`src/rtl/key_loader_if.sv`:
```
// Serial key-loading bus between a key source (master) and key_loader (slave).
interface key_loader_if #(
  parameter int KEY_W = 29
) ();
  logic             load_start;
  logic             key_sin;
  logic             key_sin_valid;
  logic [KEY_W-1:0] key_out;
  logic             key_ready;
  logic             key_err;
  logic             busy;
  logic             key_locked;

  modport master (
    output load_start, key_sin, key_sin_valid,
    input  key_out, key_ready, key_err, busy, key_locked
  );

  modport slave (
    input  load_start, key_sin, key_sin_valid,
    output key_out, key_ready, key_err, busy, key_locked
  );
endinterface

```
`src/rtl/key_loader.sv`:
```
// Serial key loader with even-parity check for a logic-locked netlist.
// Define KEY_LOADER_LOCKOUT_EN to lock out after three consecutive parity failures.
module key_loader #(
  parameter int KEY_W = 29,
  parameter int CNT_W = 5
) (
  input  logic         clk,
  input  logic         rst_n,
  key_loader_if.slave  kif
);

  typedef enum logic [2:0] {
    IDLE   = 3'd0,
    SHIFT  = 3'd1,
    READY  = 3'd2,
    ERROR  = 3'd3
`ifdef KEY_LOADER_LOCKOUT_EN
    ,
    LOCKED = 3'd4
`endif
  } state_t;

  localparam logic [CNT_W-1:0] CNT_LAST = CNT_W'(KEY_W);

  // True when the key bits plus the parity bit hold an even number of ones.
  function automatic logic even_parity(input logic [KEY_W-1:0] key,
                                       input logic             pbit);
    return ~(^key ^ pbit);
  endfunction

  state_t           state_q;
  state_t           state_d;
  logic [CNT_W-1:0] cnt_q;
  logic [KEY_W-1:0] sreg_q;

  logic             start;
  logic             vld_p0;
  logic             last_p0;
  logic             par_ok;
  logic             lock_hit;

  logic [KEY_W-1:0] key_out_c;
  logic             key_ready_c;
  logic             key_err_c;
  logic             busy_c;
  logic             key_locked_c;

`ifdef KEY_LOADER_LOCKOUT_EN
  logic [1:0]       fail_q;

  assign start    = kif.load_start & (state_q != LOCKED);
  assign lock_hit = (fail_q == 2'd2);
`else
  assign start    = kif.load_start;
  assign lock_hit = 1'b0;
`endif

  // A bit is only accepted in SHIFT, and never alongside a (re)start pulse.
  assign vld_p0  = (state_q == SHIFT) & kif.key_sin_valid & ~kif.load_start;
  assign last_p0 = vld_p0 & (cnt_q == CNT_LAST);
  assign par_ok  = even_parity(sreg_q, kif.key_sin);

  // ---- state register ----
  always_ff @(posedge clk) begin
    if (!rst_n) begin
      state_q <= IDLE;
    end else begin
      state_q <= state_d;
    end
  end

  // ---- next-state logic ----
  always_comb begin
    state_d = state_q;
    case (state_q)
      IDLE, READY, ERROR: begin
        if (kif.load_start) state_d = SHIFT;
      end
      SHIFT: begin
        if (kif.load_start) begin
          state_d = SHIFT;
        end else if (last_p0) begin
          if (par_ok) begin
            state_d = READY;
          end else begin
`ifdef KEY_LOADER_LOCKOUT_EN
            state_d = lock_hit ? LOCKED : ERROR;
`else
            state_d = ERROR;
`endif
          end
        end
      end
`ifdef KEY_LOADER_LOCKOUT_EN
      LOCKED: state_d = LOCKED;
`endif
      default: state_d = IDLE;
    endcase
  end

  // ---- bit counter and shift register ----
  // The counter parks at KEY_W while waiting for the parity bit, so it never wraps.
  always_ff @(posedge clk) begin
    if (!rst_n) begin
      cnt_q  <= '0;
      sreg_q <= '0;
    end else if (start) begin
      cnt_q  <= '0;
      sreg_q <= '0;
    end else if (vld_p0 && (cnt_q != CNT_LAST)) begin
      for (int i = 0; i < KEY_W; i++) begin
        if (cnt_q == CNT_W'(i)) sreg_q[i] <= kif.key_sin;
      end
      cnt_q <= cnt_q + CNT_W'(1);
    end
  end

`ifdef KEY_LOADER_LOCKOUT_EN
  // ---- consecutive-failure counter ----
  always_ff @(posedge clk) begin
    if (!rst_n) begin
      fail_q <= 2'd0;
    end else if (last_p0) begin
      if (par_ok)               fail_q <= 2'd0;
      else if (fail_q != 2'd3)  fail_q <= fail_q + 2'd1;
    end
  end
`else
  logic unused_lock;
  assign unused_lock = lock_hit;
`endif

  // ---- output decode ----
  // key_out is gated to zero outside READY so the netlist never sees a partial key.
  always_comb begin
    key_out_c    = '0;
    key_ready_c  = 1'b0;
    key_err_c    = 1'b0;
    busy_c       = 1'b0;
    key_locked_c = 1'b0;
    case (state_q)
      SHIFT: busy_c = 1'b1;
      READY: begin
        key_out_c   = sreg_q;
        key_ready_c = 1'b1;
      end
      ERROR: key_err_c = 1'b1;
`ifdef KEY_LOADER_LOCKOUT_EN
      LOCKED: begin
        key_err_c    = 1'b1;
        key_locked_c = 1'b1;
      end
`endif
      default: ;
    endcase
  end

  assign kif.key_out    = key_out_c;
  assign kif.key_ready  = key_ready_c;
  assign kif.key_err    = key_err_c;
  assign kif.busy       = busy_c;
  assign kif.key_locked = key_locked_c;

endmodule
```
`src/flat_wrapper.sv`:
```
// flat-port wrapper written by rule: the top's interface ports become plain ports
module key_loader_flat 
#(
  parameter int KEY_W = 29,
  parameter int CNT_W = 5
)
  (clk, rst_n, kif_load_start, kif_key_sin, kif_key_sin_valid, kif_key_out, kif_key_ready, kif_key_err, kif_busy, kif_key_locked);
  key_loader_if #(.KEY_W(KEY_W)) kif_i ();
  input  logic clk;
  input  logic rst_n;
  input wire logic [$bits(kif_i.load_start)-1:0] kif_load_start;
  input wire logic [$bits(kif_i.key_sin)-1:0] kif_key_sin;
  input wire logic [$bits(kif_i.key_sin_valid)-1:0] kif_key_sin_valid;
  output wire logic [$bits(kif_i.key_out)-1:0] kif_key_out;
  output wire logic [$bits(kif_i.key_ready)-1:0] kif_key_ready;
  output wire logic [$bits(kif_i.key_err)-1:0] kif_key_err;
  output wire logic [$bits(kif_i.busy)-1:0] kif_busy;
  output wire logic [$bits(kif_i.key_locked)-1:0] kif_key_locked;
  assign kif_i.load_start = kif_load_start;
  assign kif_i.key_sin = kif_key_sin;
  assign kif_i.key_sin_valid = kif_key_sin_valid;
  assign kif_key_out = kif_i.key_out;
  assign kif_key_ready = kif_i.key_ready;
  assign kif_key_err = kif_i.key_err;
  assign kif_busy = kif_i.busy;
  assign kif_key_locked = kif_i.key_locked;
  key_loader #(.KEY_W(KEY_W), .CNT_W(CNT_W)) u_core (.clk(clk), .rst_n(rst_n), .kif(kif_i));
endmodule
```
`config.mk`:
```
export PLATFORM = asap7
export DESIGN_NAME = key_loader_flat
export DESIGN_NICKNAME = d
export VERILOG_FILES = /design/src/rtl/key_loader_if.sv /design/src/rtl/key_loader.sv /design/src/flat_wrapper.sv
export SDC_FILE = /design/constraint.sdc
export NUM_CORES = 1
export LEC_CHECK = 0
export BUFFER_PORTS_ARGS = -buffer_cell BUFx2_ASAP7_75t_R
export CELL_PAD_IN_SITES_DETAIL_PLACEMENT = 0
export CELL_PAD_IN_SITES_GLOBAL_PLACEMENT = 2
export CORE_AREA = 1.2 1.2 11.3 9.5
export CORNER = TC
export DETAILED_ROUTE_END_ITERATION = 7
export DIE_AREA = 0 0 12.5 10.7
export PLACE_DENSITY = 0.84
export REMOVE_ABC_BUFFERS = 1
export SETUP_SLACK_MARGIN = 2.0
export SLEW_MARGIN = 20
export SYNTH_ARGS = -nofsm -noshare
export SYNTH_HDL_FRONTEND = slang
export SYNTH_SLANG_ARGS = --single-unit
```
`constraint.sdc`:
```
# times in ps, capacitances in fF
create_clock -name clk -period 705 [get_ports clk]
set_input_delay 70.5 -clock clk [delete_from_list [all_inputs] [get_ports clk]]
set_output_delay 70.5 -clock clk [all_outputs]
set_load 0.5 [all_outputs]
```
=== Yosys cells after proc, flatten, opt, wreduce, memory -nomap -nowiden ===
Index checks and enable logic that the tools add are counted.

* Register bits: 37
* Input port bits: 5
* Logic and storage cells: 118

* Equal/unequal tests: 35
* Reduce and logical (&&, ||, !) cells: 36
* Bitwise operators: 6
* Multiplexer cells: 9
* Add/sub/neg operators: 1

{| class="wikitable"
|+ Operators by type and width
! operator !! count
|-
| equality test 5 bit, second input constant || 14
|-
| AND reduction 2 bit || 30
|-
| equality test 5 x 4 -> 1 bit, second input constant || 8
|-
| 2-to-1 mux 29 bit || 1
|-
| parity 29 bit || 1
|-
| equality test 5 x 3 -> 1 bit, second input constant || 4
|-
| equality test 5 x 2 -> 1 bit, second input constant || 2
|-
| 2-to-1 mux 3 bit || 3
|-
| equality test 3 x 2 -> 1 bit, second input constant || 2
|-
| case mux 3 bit (2 select lines) || 1
|-
| adder 5 x 1 -> 5 bit, second input constant || 1
|-
| equality test 5 x 1 -> 1 bit, second input constant || 1
|-
| zero test 5 bit || 1
|-
| inequality test 5 bit, second input constant || 1
|-
| 2-to-1 mux 1 bit || 4
|-
| bitwise AND 1 bit || 3
|-
| equality test 3 x 1 -> 1 bit, second input constant || 1
|-
| zero test 3 bit || 1
|-
| inequality test 3 x 2 -> 1 bit, second input constant || 1
|-
| OR reduction 3 bit || 1
|-
| inequality test 2 bit, second input constant || 1
|-
| inverter 1 bit || 2
|-
| OR reduction 2 bit || 1
|-
| logical AND 1 bit || 1
|-
| XOR 1 bit || 1
|}

=== Longest topological paths before layout ===
Gate-level depths: netlist of run 1.

* Depth in word-level cells: 7
* Mapped depth: 7
* Mapped depth without buffers: 6

=== Least setup slack after synthesis of run 1 ===
Ideal clock, no wire load.

* Kind: in2reg
* From: in kif_key_sin_valid
* To: reg u_core.sreg_q[9]
* Path slack: 440.2 ps
* Stages on the path: 7
* Arrival: 244.7 ps
* Cell sequence: INVx1 -> OR4x1 -> BUFx6f -> OR3x1 -> BUFx6f -> OAI21x1 -> AND3x2

* Longest elaborated chain between the ends: 4

{| class="wikitable"
|+ Ends and longest elaborated chain
! element !! line !! RTL
|-
| from (decl) || flat_wrapper.sv:13 || <nowiki>input wire logic [$bits(kif_i.key_sin_valid)-1:0] kif_key_sin_valid;</nowiki>
|-
| bitwise AND 1 bit (2 in a row) || key_loader.sv:59 || <nowiki>assign vld_p0 = (state_q == SHIFT) & kif.key_sin_valid & ~kif.load_start;</nowiki>
|-
| logical AND 1 bit || key_loader.sv:110 || <nowiki>end else if (vld_p0 && (cnt_q != CNT_LAST)) begin</nowiki>
|-
| AND reduction 2 bit (no line) || n/a ||
|-
| to (signal, indexed assignment) || key_loader.sv:112 || <nowiki>if (cnt_q == CNT_W'(i)) sreg_q[i] <= kif.key_sin;</nowiki>
|-
| to (decl) || key_loader.sv:34 || <nowiki>logic [KEY_W-1:0] sreg_q;</nowiki>
|}

No other way between the ends.
A chain may end at the register's enable or synchronous reset.

=== Final worst setup path of run 1 ===
* From: reg u_core.state_q[1]
* To: out kif_key_out[18]

* Longest elaborated chain between the ends: 2

{| class="wikitable"
|+ Ends and longest elaborated chain
! element !! line !! RTL
|-
| from (decl) || key_loader.sv:31 || <nowiki>state_t state_q;</nowiki>
|-
| from (signal assigned) || key_loader.sv:68 || <nowiki>state_q <= state_d;</nowiki>
|-
| equality test 3 x 2 -> 1 bit || key_loader.sv:141 || <nowiki>case (state_q)</nowiki>
|-
| 2-to-1 mux 29 bit || key_loader.sv:141 ||
|-
| to (decl) || flat_wrapper.sv:14 || <nowiki>output wire logic [$bits(kif_i.key_out)-1:0] kif_key_out;</nowiki>
|}

No other way between the ends.

==> flow_metrics.tcl, run 1 <==
set metrics [dict create \
    cts_tree "done" \
    tightestPinTransition_ps 119 \
    die_h_um 10.7 \
    period_needed_ps 343 \
    grt_pass1_wl_um 965 \
    critPathRequiredTime_ps 635 \
    syn-cell-area_sq_um 31.9 \
    io_buffers 36 \
    cts_made_buffers 5 \
    routedWlPerCell_um 1.86 \
    gp_routability_congestion 0.501 \
    status "finished clean" \
    design_area_sq_um 35.6 \
    cts-resized-gates 0 \
    synth_top_area_share_pct 32.9 \
    dr.pass1.iters 2 \
    critPathArrivalTime_ps 273 \
    powerDensity_nw_per_um2 3010 \
    power.total_uw 107 \
    synth_seq_area_share_pct 32.9 \
    final_core_util_pct 43.7 \
    ff2ff_setup_slack_ps 406 \
    wl_m3_um 255 \
    wl_m4_um 59 \
    stdcell_count 328 \
    wl_m2_um 277 \
    synthArstFlopShare_pct 0 \
    drc 0 \
    layout.nets 272 \
    synth.largest_area_cell "DFFHQNx1" \
    avgSynthCellArea_sq_um 0.131 \
    min_path_type "in2reg" \
    startpoint_type "flip-flop" \
    routed_wl_um 610 \
    ys.flop_type "DFFHQNx1" \
    viasPerCell 6.52 \
    synth_common_cells "36 x DFFHQNx1, 30 x NOR2x1, 30 x OAI21x1, 29 x OR3x1, 19 x XNOR2x2" \
    areaGrowthSynthToFinish_pct 11.4 \
    cts.path.max_buffers 2 \
    top_level_ports 38 \
    ys_ff_latch 36 \
    place_inst 320 \
    cts.sinks 36 \
    dieWidth_um 12.5 \
    relSlewSlack_pct 62.7 \
    setup-violations-final 0 \
    vdd_drop_max_v 0.000861 \
    cp_cell_sequence "INVx2, NAND2x1, BUFx3, NOR2x1, BUFx2" \
    clk_pin_slew_ps 32 \
    drt_iter0_drc 56 \
    critPathTopFamily "buffers and inverters" \
    endpoint_kind "output pin" \
    worst-setup-path-type "reg2out" \
    yosys_warnings 1 \
    synth_most_common_cell "DFFHQNx1" \
    initial_core_util_pct 39.2 \
    ant_nets 0 \
    fp.coreArea_sq_um 81.4 \
    cts_hold_buf 0 \
    drive_above_1_share_pct 36.6 \
    routed-via-count 2140 \
    pre_cts_ws_ps 384 \
    dpl.hpwl_um 443 \
    critPathBufInv 3 \
    placed_area_sq_um 34.7 \
    clk_latency_ps 54 \
    hold_ws_ps 47.5 \
    p_leak_nw 33.7 \
    grt_max_degree 36 \
    max_cap_viol_count 0 \
    slew_violations 0 \
    final_hold_viol_count 0 \
    cp_max_fo 30 \
    layout_setup_ws_ps 362 \
    max_stage_delay_ps 76 \
    diodes 0 \
    synthTopCellsByArea "DFFHQNx1 33%, OAI21x1 11%, XNOR2x2 9.5%" \
    grt_overflow 0 \
    htree_levels 2 \
    clock_skew_ps 5.76 \
    track_usage_pct 5.69 \
    cts-root-buf "BUFx2" \
    row_count 30 \
    max_freq_mhz 2910 \
    grt_pass1_vias 1917 \
    cp_slowest_cell "DFFHQNx1" \
    synth.distinct_cells 25 \
    cts_setup_buffers 0 \
    rsz0062_at_grt "false" \
    die_area_sq_um 134 \
    setup_tns_ps 0 \
    fin_crit_sh_pct 48.7 \
    syn_inst 243 \
]
[layer usage]
metal	share of wire (%)	GRT usage [%]	up-vias
M3	42	9.42	101
M2	45	14.7	1162
M1	-	-	856
M6	0	0	0
M7	0	0	-
M5	3.0	1.49	0
M4	9.7	2.28	21
[cells in the final DEF, fill, tap and decap left out, types with 7 or more instances in the layout]
master,instances
XNOR2x1,7
NAND2x1,9
OR3x1,29
OAI21x1,30
INVx1,10
XNOR2x2,19
NOR2x1,30
DFFHQNx1,36
AND3x2,7
OA211x2,15
AND3x1,11
BUFx2,41
[where the power goes]
part	switching, mW	total [mW]	internal [mW]
Sequential	0.000318	0.0604	0.0601
Clock	0.0205	0.0421	0.0216
Combinational	0.00288	0.00469	0.00178
[sequential cells by signal, summed over array words and instances, names as in the netlist]
| register | flops |
|---|---|
| u_core.cnt_q | 5 |
| u_core.sreg_q | 29 |
| u_core.state_q | 2 |
[layout make-up]
cell class                      count  area (sq um)
Clock buffer                        8         0.889
Fill cell                         426          45.8
Inverter                           11         0.496
Multi-Input combinational cell    175          19.2
Sequential cell                    36          10.5
Tap cell                           60          1.75
Tie cell                            1        0.0437
Timing Repair Buffer               37          2.71
[worst reg2reg max path, stage delays in order (launching register included)]
cell and delay, ps:
DFFHQNx1 76, INVx2 15, OR4x1 68, OR4x1 78, OAI21x1 24, AND3x1 27
[path summary, 6_finish.rpt]
check        cells after the start                end              start
min                              3  u_core.state_q[0]              rst_n
max                              5    kif_key_out[18]  u_core.state_q[1]
min reg2reg                      1  u_core.state_q[1]  u_core.state_q[1]
max reg2reg                      5  u_core.sreg_q[12]  u_core.state_q[1]
[kinds of logic after synthesis]
| kind of cell | share of synthesized area [%] |
|---|---|
| and+or+nand+nor | 27.3 |
| AOI/OAI and AO/OA | 17.4 |
| DFF | 32.9 |
| buffers and inverters | 6.89 |
| xor gates and xnor gates | 15.4 |
| other | 0.137 |
(Power assumes the default switching activity.)
==> inputs of run 2 (changes only) <==
--- a/config.mk
+++ b/config.mk
@@ -8,11 +8,11 @@
 export BUFFER_PORTS_ARGS = -buffer_cell BUFx2_ASAP7_75t_R
 export CELL_PAD_IN_SITES_DETAIL_PLACEMENT = 0
 export CELL_PAD_IN_SITES_GLOBAL_PLACEMENT = 2
-export CORE_AREA = 1.2 1.2 11.3 9.5
+export CORE_AREA = 1.2 1.2 11.7 9.9
 export CORNER = TC
 export DETAILED_ROUTE_END_ITERATION = 7
-export DIE_AREA = 0 0 12.5 10.7
-export PLACE_DENSITY = 0.84
+export DIE_AREA = 0 0 12.9 11.1
+export PLACE_DENSITY = 0.78
 export REMOVE_ABC_BUFFERS = 1
 export SETUP_SLACK_MARGIN = 2.0
 export SLEW_MARGIN = 20
==> constraint.sdc (replaced) <==
# times in ps, capacitances in fF
create_clock -name clk -period 320 [get_ports clk]
set_input_delay 32 -clock clk [delete_from_list [all_inputs] [get_ports clk]]
set_output_delay 32 -clock clk [all_outputs]
set_load 0.5 [all_outputs]
==> run 2 against run 1 <==
Effect of this change:
- critical endpoint is now kif_key_out[1]
- die area is 7.1% higher
- setup slack worse by 320 ps
- sequential cell count did not move
- combinational power is 150% higher
- cell count is 2.7% higher
- sequential share of layout area decreased by 0.55 points
- cell area grew 1.9%
- routed wire length increased by 4.6%
- via count increased by 1.3%
- clock power rose by 120%
==> flow_metrics.tcl, run 2 (synthesized netlist as in run 1, its figures left out) <==
set metrics [dict create \
    cp_common_cell "BUFx3" \
    stdcell_count 337 \
    p_sw_uw 53.5 \
    setup_tns_ps 0 \
    powerDensity_nw_per_um2 6570 \
    status "finished clean" \
    cts_hold_buf 0 \
    largest_register_ffs 29 \
    grt_pass1_wl_um 1000 \
    areaGrowthSynthToFinish_pct 13.5 \
    final_cell_mix "41 x BUFx2, 36 x DFFHQNx1, 30 x NOR2x1, 30 x OAI21x1, 29 x OR3x1" \
    clk_latency_ps 53 \
    critPathBufInv 3 \
    largest_register "u_core.sreg_q" \
    htree_levels 2 \
    cts.path.max_buffers 2 \
    max_cap_viol_count 0 \
    combPwrFrac_pct 4.8 \
    max_stage_delay_ps 60 \
    dieWidth_um 12.9 \
    diodes 0 \
    routed-via-count 2167 \
    ant_nets 0 \
    r2r_cells 5 \
    cts_tree "done" \
    cts_setup_buffers 0 \
    pwr-share-clk_pct 39.4 \
    grt_overflow 0 \
    cts-resized-gates 0 \
    initial_core_util_pct 36.6 \
    final_hold_viol_count 0 \
    worst-path-stages 5 \
    min_path_type "in2reg" \
    place_inst 329 \
    cp_cell_sequence "BUFx3, NAND2x1, BUFx3, NOR2x1, BUFx2" \
    die_h_um 11.1 \
    clock_skew_ps 4.64 \
    track_usage_pct 5.52 \
    startpoint_type "flip-flop" \
    max_freq_mhz 3550 \
    period_needed_ps 282 \
    p_leak_nw 34.9 \
    cp_slowest_cell "DFFHQNx1" \
    min_path_cells 3 \
    viasPerCell 6.43 \
    grt_pass1_vias 1914 \
    critPathTopFamily "buffers and inverters" \
    gp_routability_congestion 0.519 \
    seq_power_share_pct 55.8 \
    cts_made_buffers 5 \
    critPathRequiredTime_ps 288 \
    dpl.hpwl_um 473 \
    sw_frac_of_total_pct 22.5 \
    io_buffers 36 \
    drt_iter0_drc 63 \
    routedWlPerCell_um 1.89 \
    relSlewSlack_pct 62.4 \
    tightestPinTransition_ps 120 \
    largestRegisters "u_core.sreg_q x29, u_core.cnt_q x5, u_core.state_q x2" \
    die_area_sq_um 143 \
    row_count 31 \
    drive_above_1_share_pct 38.2 \
    vdd_drop_max_v 0.00220 \
    cp_max_fo 18 \
    fp.coreArea_sq_um 87.2 \
    dr.pass1.iters 2 \
    endpoint_kind "output pin" \
    grt_max_degree 36 \
    internal_power_uw 184 \
    cts-root-buf "BUFx2" \
    slew_violations 0 \
    fin_crit_sh_pct 88.1 \
    rsz0062_at_grt "false" \
    routed_wl_um 638 \
    cts.sinks 36 \
    worst-setup-path-type "reg2out" \
    layout.nets 279 \
    critPathArrivalTime_ps 250 \
    drc 0 \
    final_common_cell "BUFx2" \
    clk_pin_slew_ps 33 \
    setup-violations-final 0 \
    top_level_ports 38 \
]
run 2: cell count changes in the layout (fill, tap and decap cells not counted), sizes merged:
cell / before / now
BUF: 45 / 52
run 2: path summary, 6_finish.rpt:
kind,startpoint,to,slack [ps]
setup / recovery,u_core.state_q[0],kif_key_out[1],38
hold reg to reg,u_core.sreg_q[28],u_core.sreg_q[28],72
setup reg to reg,u_core.state_q[1],u_core.sreg_q[0],40
hold / removal,rst_n,u_core.state_q[0],6
run 2: cell type report:
cell class,count,area (sq um)
inverters,11,0.496
clock buffers,8,0.889
repair buffers,44,3.32
flip-flops and latches,36,10.5
fillers,452,51.0
tie cells,1,0.0437
well taps,62,1.81
multi-input cells,175,19.2
run 2: worst reg2reg max path, stage delays in order (launching register included):
cell,delay (ps)
DFFHQNx1,63
INVx2,12
OR4x1,66
OR4x1,76
OAI21x1,25
AND3x1,26
run 2: per-stage QoR:
stage | setup slack (ps) | total power [mW] | util, % | area (sq um) | hold slack, ps
3_3_place_gp | 45.3 | 0.150 | 40.5 | 35.4 | 68.9
6_report | 38.0 | 0.238 | 41.6 | 36.2 | 6.26
5_1_grt | 25.1 | 0.244 | 41.6 | 36.2 | 2.48
2_1_floorplan | 43.3 | 0.146 | - | 30.2 | 49.5
3_5_place_dp | 44.8 | 0.150 | 40.5 | 35.4 | 68.9
4_1_cts | 36.3 | 0.239 | 41.6 | 36.2 | 4.63
run 2: power by group through the flow:
stage / Sequential [mW] / Clock [mW] / Combinational [mW]
floorplan: 0.139 / 0 / 0.00679
global placement: 0.139 / 0 / 0.0116
detailed placement: 0.139 / 0 / 0.0115
CTS: 0.133 / 0.0945 / 0.0115
global route: 0.133 / 0.0990 / 0.0122
finish: 0.133 / 0.0939 / 0.0115
run 2: metal layers:
layer	routed length [um]	up-vias	part of all wire, %	global-route usage (%)
M1	-	870	-	-
M2	305	1198	48	14.3
M3	269	77	42	9.28
M4	48	22	7.5	2.13
M5	14	0	2.2	1.38
M6	0	0	0	0
M7	0	-	0	0
==> inputs of run 3 (changes only) <==
--- a/config.mk
+++ b/config.mk
@@ -5,14 +5,16 @@
 export SDC_FILE = /design/constraint.sdc
 export NUM_CORES = 1
 export LEC_CHECK = 0
+export ABC_AREA = 1
 export BUFFER_PORTS_ARGS = -buffer_cell BUFx2_ASAP7_75t_R
 export CELL_PAD_IN_SITES_DETAIL_PLACEMENT = 0
 export CELL_PAD_IN_SITES_GLOBAL_PLACEMENT = 2
-export CORE_AREA = 1.2 1.2 11.7 9.9
+export CORE_AREA = 1.2 1.2 12.3 10.3
 export CORNER = TC
 export DETAILED_ROUTE_END_ITERATION = 7
-export DIE_AREA = 0 0 12.9 11.1
-export PLACE_DENSITY = 0.78
+export DIE_AREA = 0 0 13.5 11.5
+export PLACE_DENSITY = 0.8
+export RECOVER_POWER = 100
 export REMOVE_ABC_BUFFERS = 1
 export SETUP_SLACK_MARGIN = 2.0
 export SLEW_MARGIN = 20
==> run 3 against run 2 <==
Effect of this change:
- area after synthesis grew 11%
- cell count up 20%
- highest routed layer unchanged
- register-to-register slack worse by 6 ps
- critical path type unchanged
- synthesized cell count increased by 24%
- largest power group unchanged
- largest cell class unchanged
==> flow_metrics.tcl, run 3 <==
set metrics [dict create \
    final_common_cell "INVx1" \
    rsz0062_at_grt "false" \
    cts-resized-gates 0 \
    row_count 33 \
    max_freq_mhz 3460 \
    synth_common_cells "44 x INVx1, 42 x AND3x1, 36 x DFFHQNx1, 32 x NAND2x1, 26 x XOR2x2" \
    synth_most_common_cell "INVx1" \
    worstSetupStartpoint "u_core.state_q[1]" \
    gp_routability_congestion 0.576 \
    synth_seq_area_share_pct 29.7 \
    viasPerCell 5.98 \
    grt_pass1_wl_um 1060 \
    stdcell_count 404 \
    largest_register_ffs 29 \
    routed-via-count 2417 \
    routed_wl_um 670 \
    cts_setup_buffers 0 \
    num-fill-cells 524 \
    wl_m4_um 37 \
    synthTopCellsByArea "DFFHQNx1 30%, XOR2x2 12%, AND3x1 10%" \
    dpl.hpwl_um 523 \
    synth.largest_area_cell "DFFHQNx1" \
    powerDensity_nw_per_um2 5840 \
    max_cap_viol_count 0 \
    grt_overflow 0 \
    clk_latency_ps 55 \
    synth_top_area_share_pct 29.7 \
    slew_violations 0 \
    top_level_ports 38 \
    grt_max_degree 33 \
    cts.path.max_buffers 2 \
    syn_inst 302 \
    diodes 0 \
    min_from "rst_n" \
    yosys_warnings 1 \
    drc 0 \
    critPathArrivalTime_ps 257 \
    clk_pin_slew_ps 21 \
    critPathRequiredTime_ps 288 \
    die_area_sq_um 155 \
    largestRegisters "u_core.sreg_q x29, u_core.cnt_q x5, u_core.state_q x2" \
    endpoint_kind "output pin" \
    cp_common_cell "BUFx2" \
    grt_pass1_vias 2174 \
    ant_nets 0 \
    drive_above_1_share_pct 36.4 \
    io_buffers 36 \
    synthArstFlopShare_pct 0 \
    cp_max_fo 31 \
    syn-cell-area_sq_um 35.4 \
    cts_made_buffers 5 \
    initial_core_util_pct 36.1 \
    min_path_type "in2reg" \
    clock_skew_ps 2.78 \
    design_area_sq_um 39.8 \
    ys_ff_latch 36 \
    placed_area_sq_um 39.4 \
    worst-setup-path-type "reg2out" \
    dr.pass1.iters 2 \
    areaGrowthSynthToFinish_pct 12.5 \
    p_leak_nw 39.0 \
    cts.sinks 36 \
    dieWidth_um 13.5 \
    status "finished clean" \
    critPathTopFamily "buffers and inverters" \
    tightestPinTransition_ps 112 \
    layout.nets 343 \
    cts-root-buf "BUFx4" \
    fin_crit_sh_pct 90.2 \
    setup-violations-final 0 \
    final_cell_mix "45 x INVx1, 43 x AND3x1, 39 x BUFx2, 36 x DFFHQNx1, 33 x NAND2x1" \
    htree_levels 2 \
    avgSynthCellArea_sq_um 0.117 \
    min_path_cells 4 \
    ys.flop_type "DFFHQNx1" \
    worst-path-stages 4 \
    track_usage_pct 5.29 \
    relSlewSlack_pct 65.1 \
    critPathBufInv 3 \
    final_hold_viol_count 0 \
    cts_tree "done" \
    regToRegStartpoint "u_core.cnt_q[0]" \
    max_stage_delay_ps 64 \
    cp_cell_sequence "INVx3, BUFx2, AND3x1, BUFx2" \
    wl_m2_um 319 \
    place_inst 397 \
    largest_register "u_core.sreg_q" \
    cp_slowest_cell "DFFHQNx1" \
    die_h_um 11.5 \
    period_needed_ps 289 \
    synth.distinct_cells 25 \
    startpoint_type "flip-flop" \
    r2r_cells 9 \
    routedWlPerCell_um 1.66 \
    drt_iter0_drc 58 \
    cts_hold_buf 0 \
    fp.coreArea_sq_um 98.2 \
    wl_m3_um 291 \
    vdd_drop_max_v 0.00192 \
]
run 3: cell count changes after synthesis, moves of 10 or more:
| cell | delta |
|---|---|
| OAI21x1 | -27 |
| AOI21x1 | +12 |
| NOR2x1 | -12 |
| INVx1 | +34 |
| XOR2x2 | +22 |
| OR3x1 | -12 |
| NAND2x1 | +23 |
| OA21x2 | +10 |
| AND3x1 | +31 |
| XNOR2x2 | -16 |
run 3: stage by stage:
stage / setup WS, ps / total power [mW] / utilization, % / hold WS [ps] / TNS, ps
finish: 31.4 / 0.233 / 40.6 / 10.2 / 0
global route: 17.8 / 0.239 / 40.6 / 11.8 / 0
CTS: 44.6 / 0.235 / 40.9 / 9.56 / 0
detailed placement: 42.9 / 0.156 / 40.1 / 71.2 / 0
global placement: 44.4 / 0.157 / 40.1 / 71.4 / 0
floorplan: -60.4 / 0.151 / - / 39.9 / -479
run 3: power by group:
| part | total (mW) | internal [mW] | switching [mW] | leakage (nW) |
|---|---|---|---|---|
| Sequential | 0.133 | 0.133 | 0.000327 | 7.88 |
| Combinational | 0.0168 | 0.00474 | 0.0121 | 30.3 |
| Clock | 0.0827 | 0.0397 | 0.0430 | 0.870 |
| Total | 0.233 | 0.177 | 0.0554 | 39.0 |
run 3: worst paths after layout:
path / end / slack (ps)
setup / recovery: kif_key_out[7] / 31
hold / removal: u_core.state_q[0] / 10
setup reg to reg: u_core.sreg_q[27] / 34
hold reg to reg: u_core.sreg_q[22] / 74
run 3: logic make-up after synthesis:
kind of cell	synth area share [%]
compound gates	14.0
buf+inv	9.93
xor+xnor	13.1
flops	29.7
simple gates	33.2
other cells	0.124
run 3: cell type report:
type | count | area, sq um | share of cell area, %
Multi-Input combinational cell | 201 | 21.1 | 53.0
Sequential cell | 36 | 10.5 | 26.4
Timing Repair Buffer | 43 | 3.19 | 8.02
Inverter | 50 | 2.32 | 5.82
Tap cell | 66 | 1.92 | 4.83
Clock buffer | 7 | 0.744 | 1.87
Tie cell | 1 | 0.0437 | 0.110
run 3: worst register-to-register path, stage by stage, from the launching register on:
cell      delay, ps
DFFHQNx1         67
INVx1            30
NAND2x2          24
INVx2            19
AND3x4           30
NOR2x2           21
NAND2x2          21
INVx4            16
AND3x1           25
OA21x2           21
run 3: routing by layer:
metal  vias to the layer above  part of all wire (%)  global-route usage [%]
M1                        1033                     -                       -
M2                        1272                    48                    13.2
M3                          88                    43                    9.45
M4                          24                   5.5                    1.77
M5                           0                   3.3                    1.48
M6                           0                     0                       0
M7                           -                     0                       0
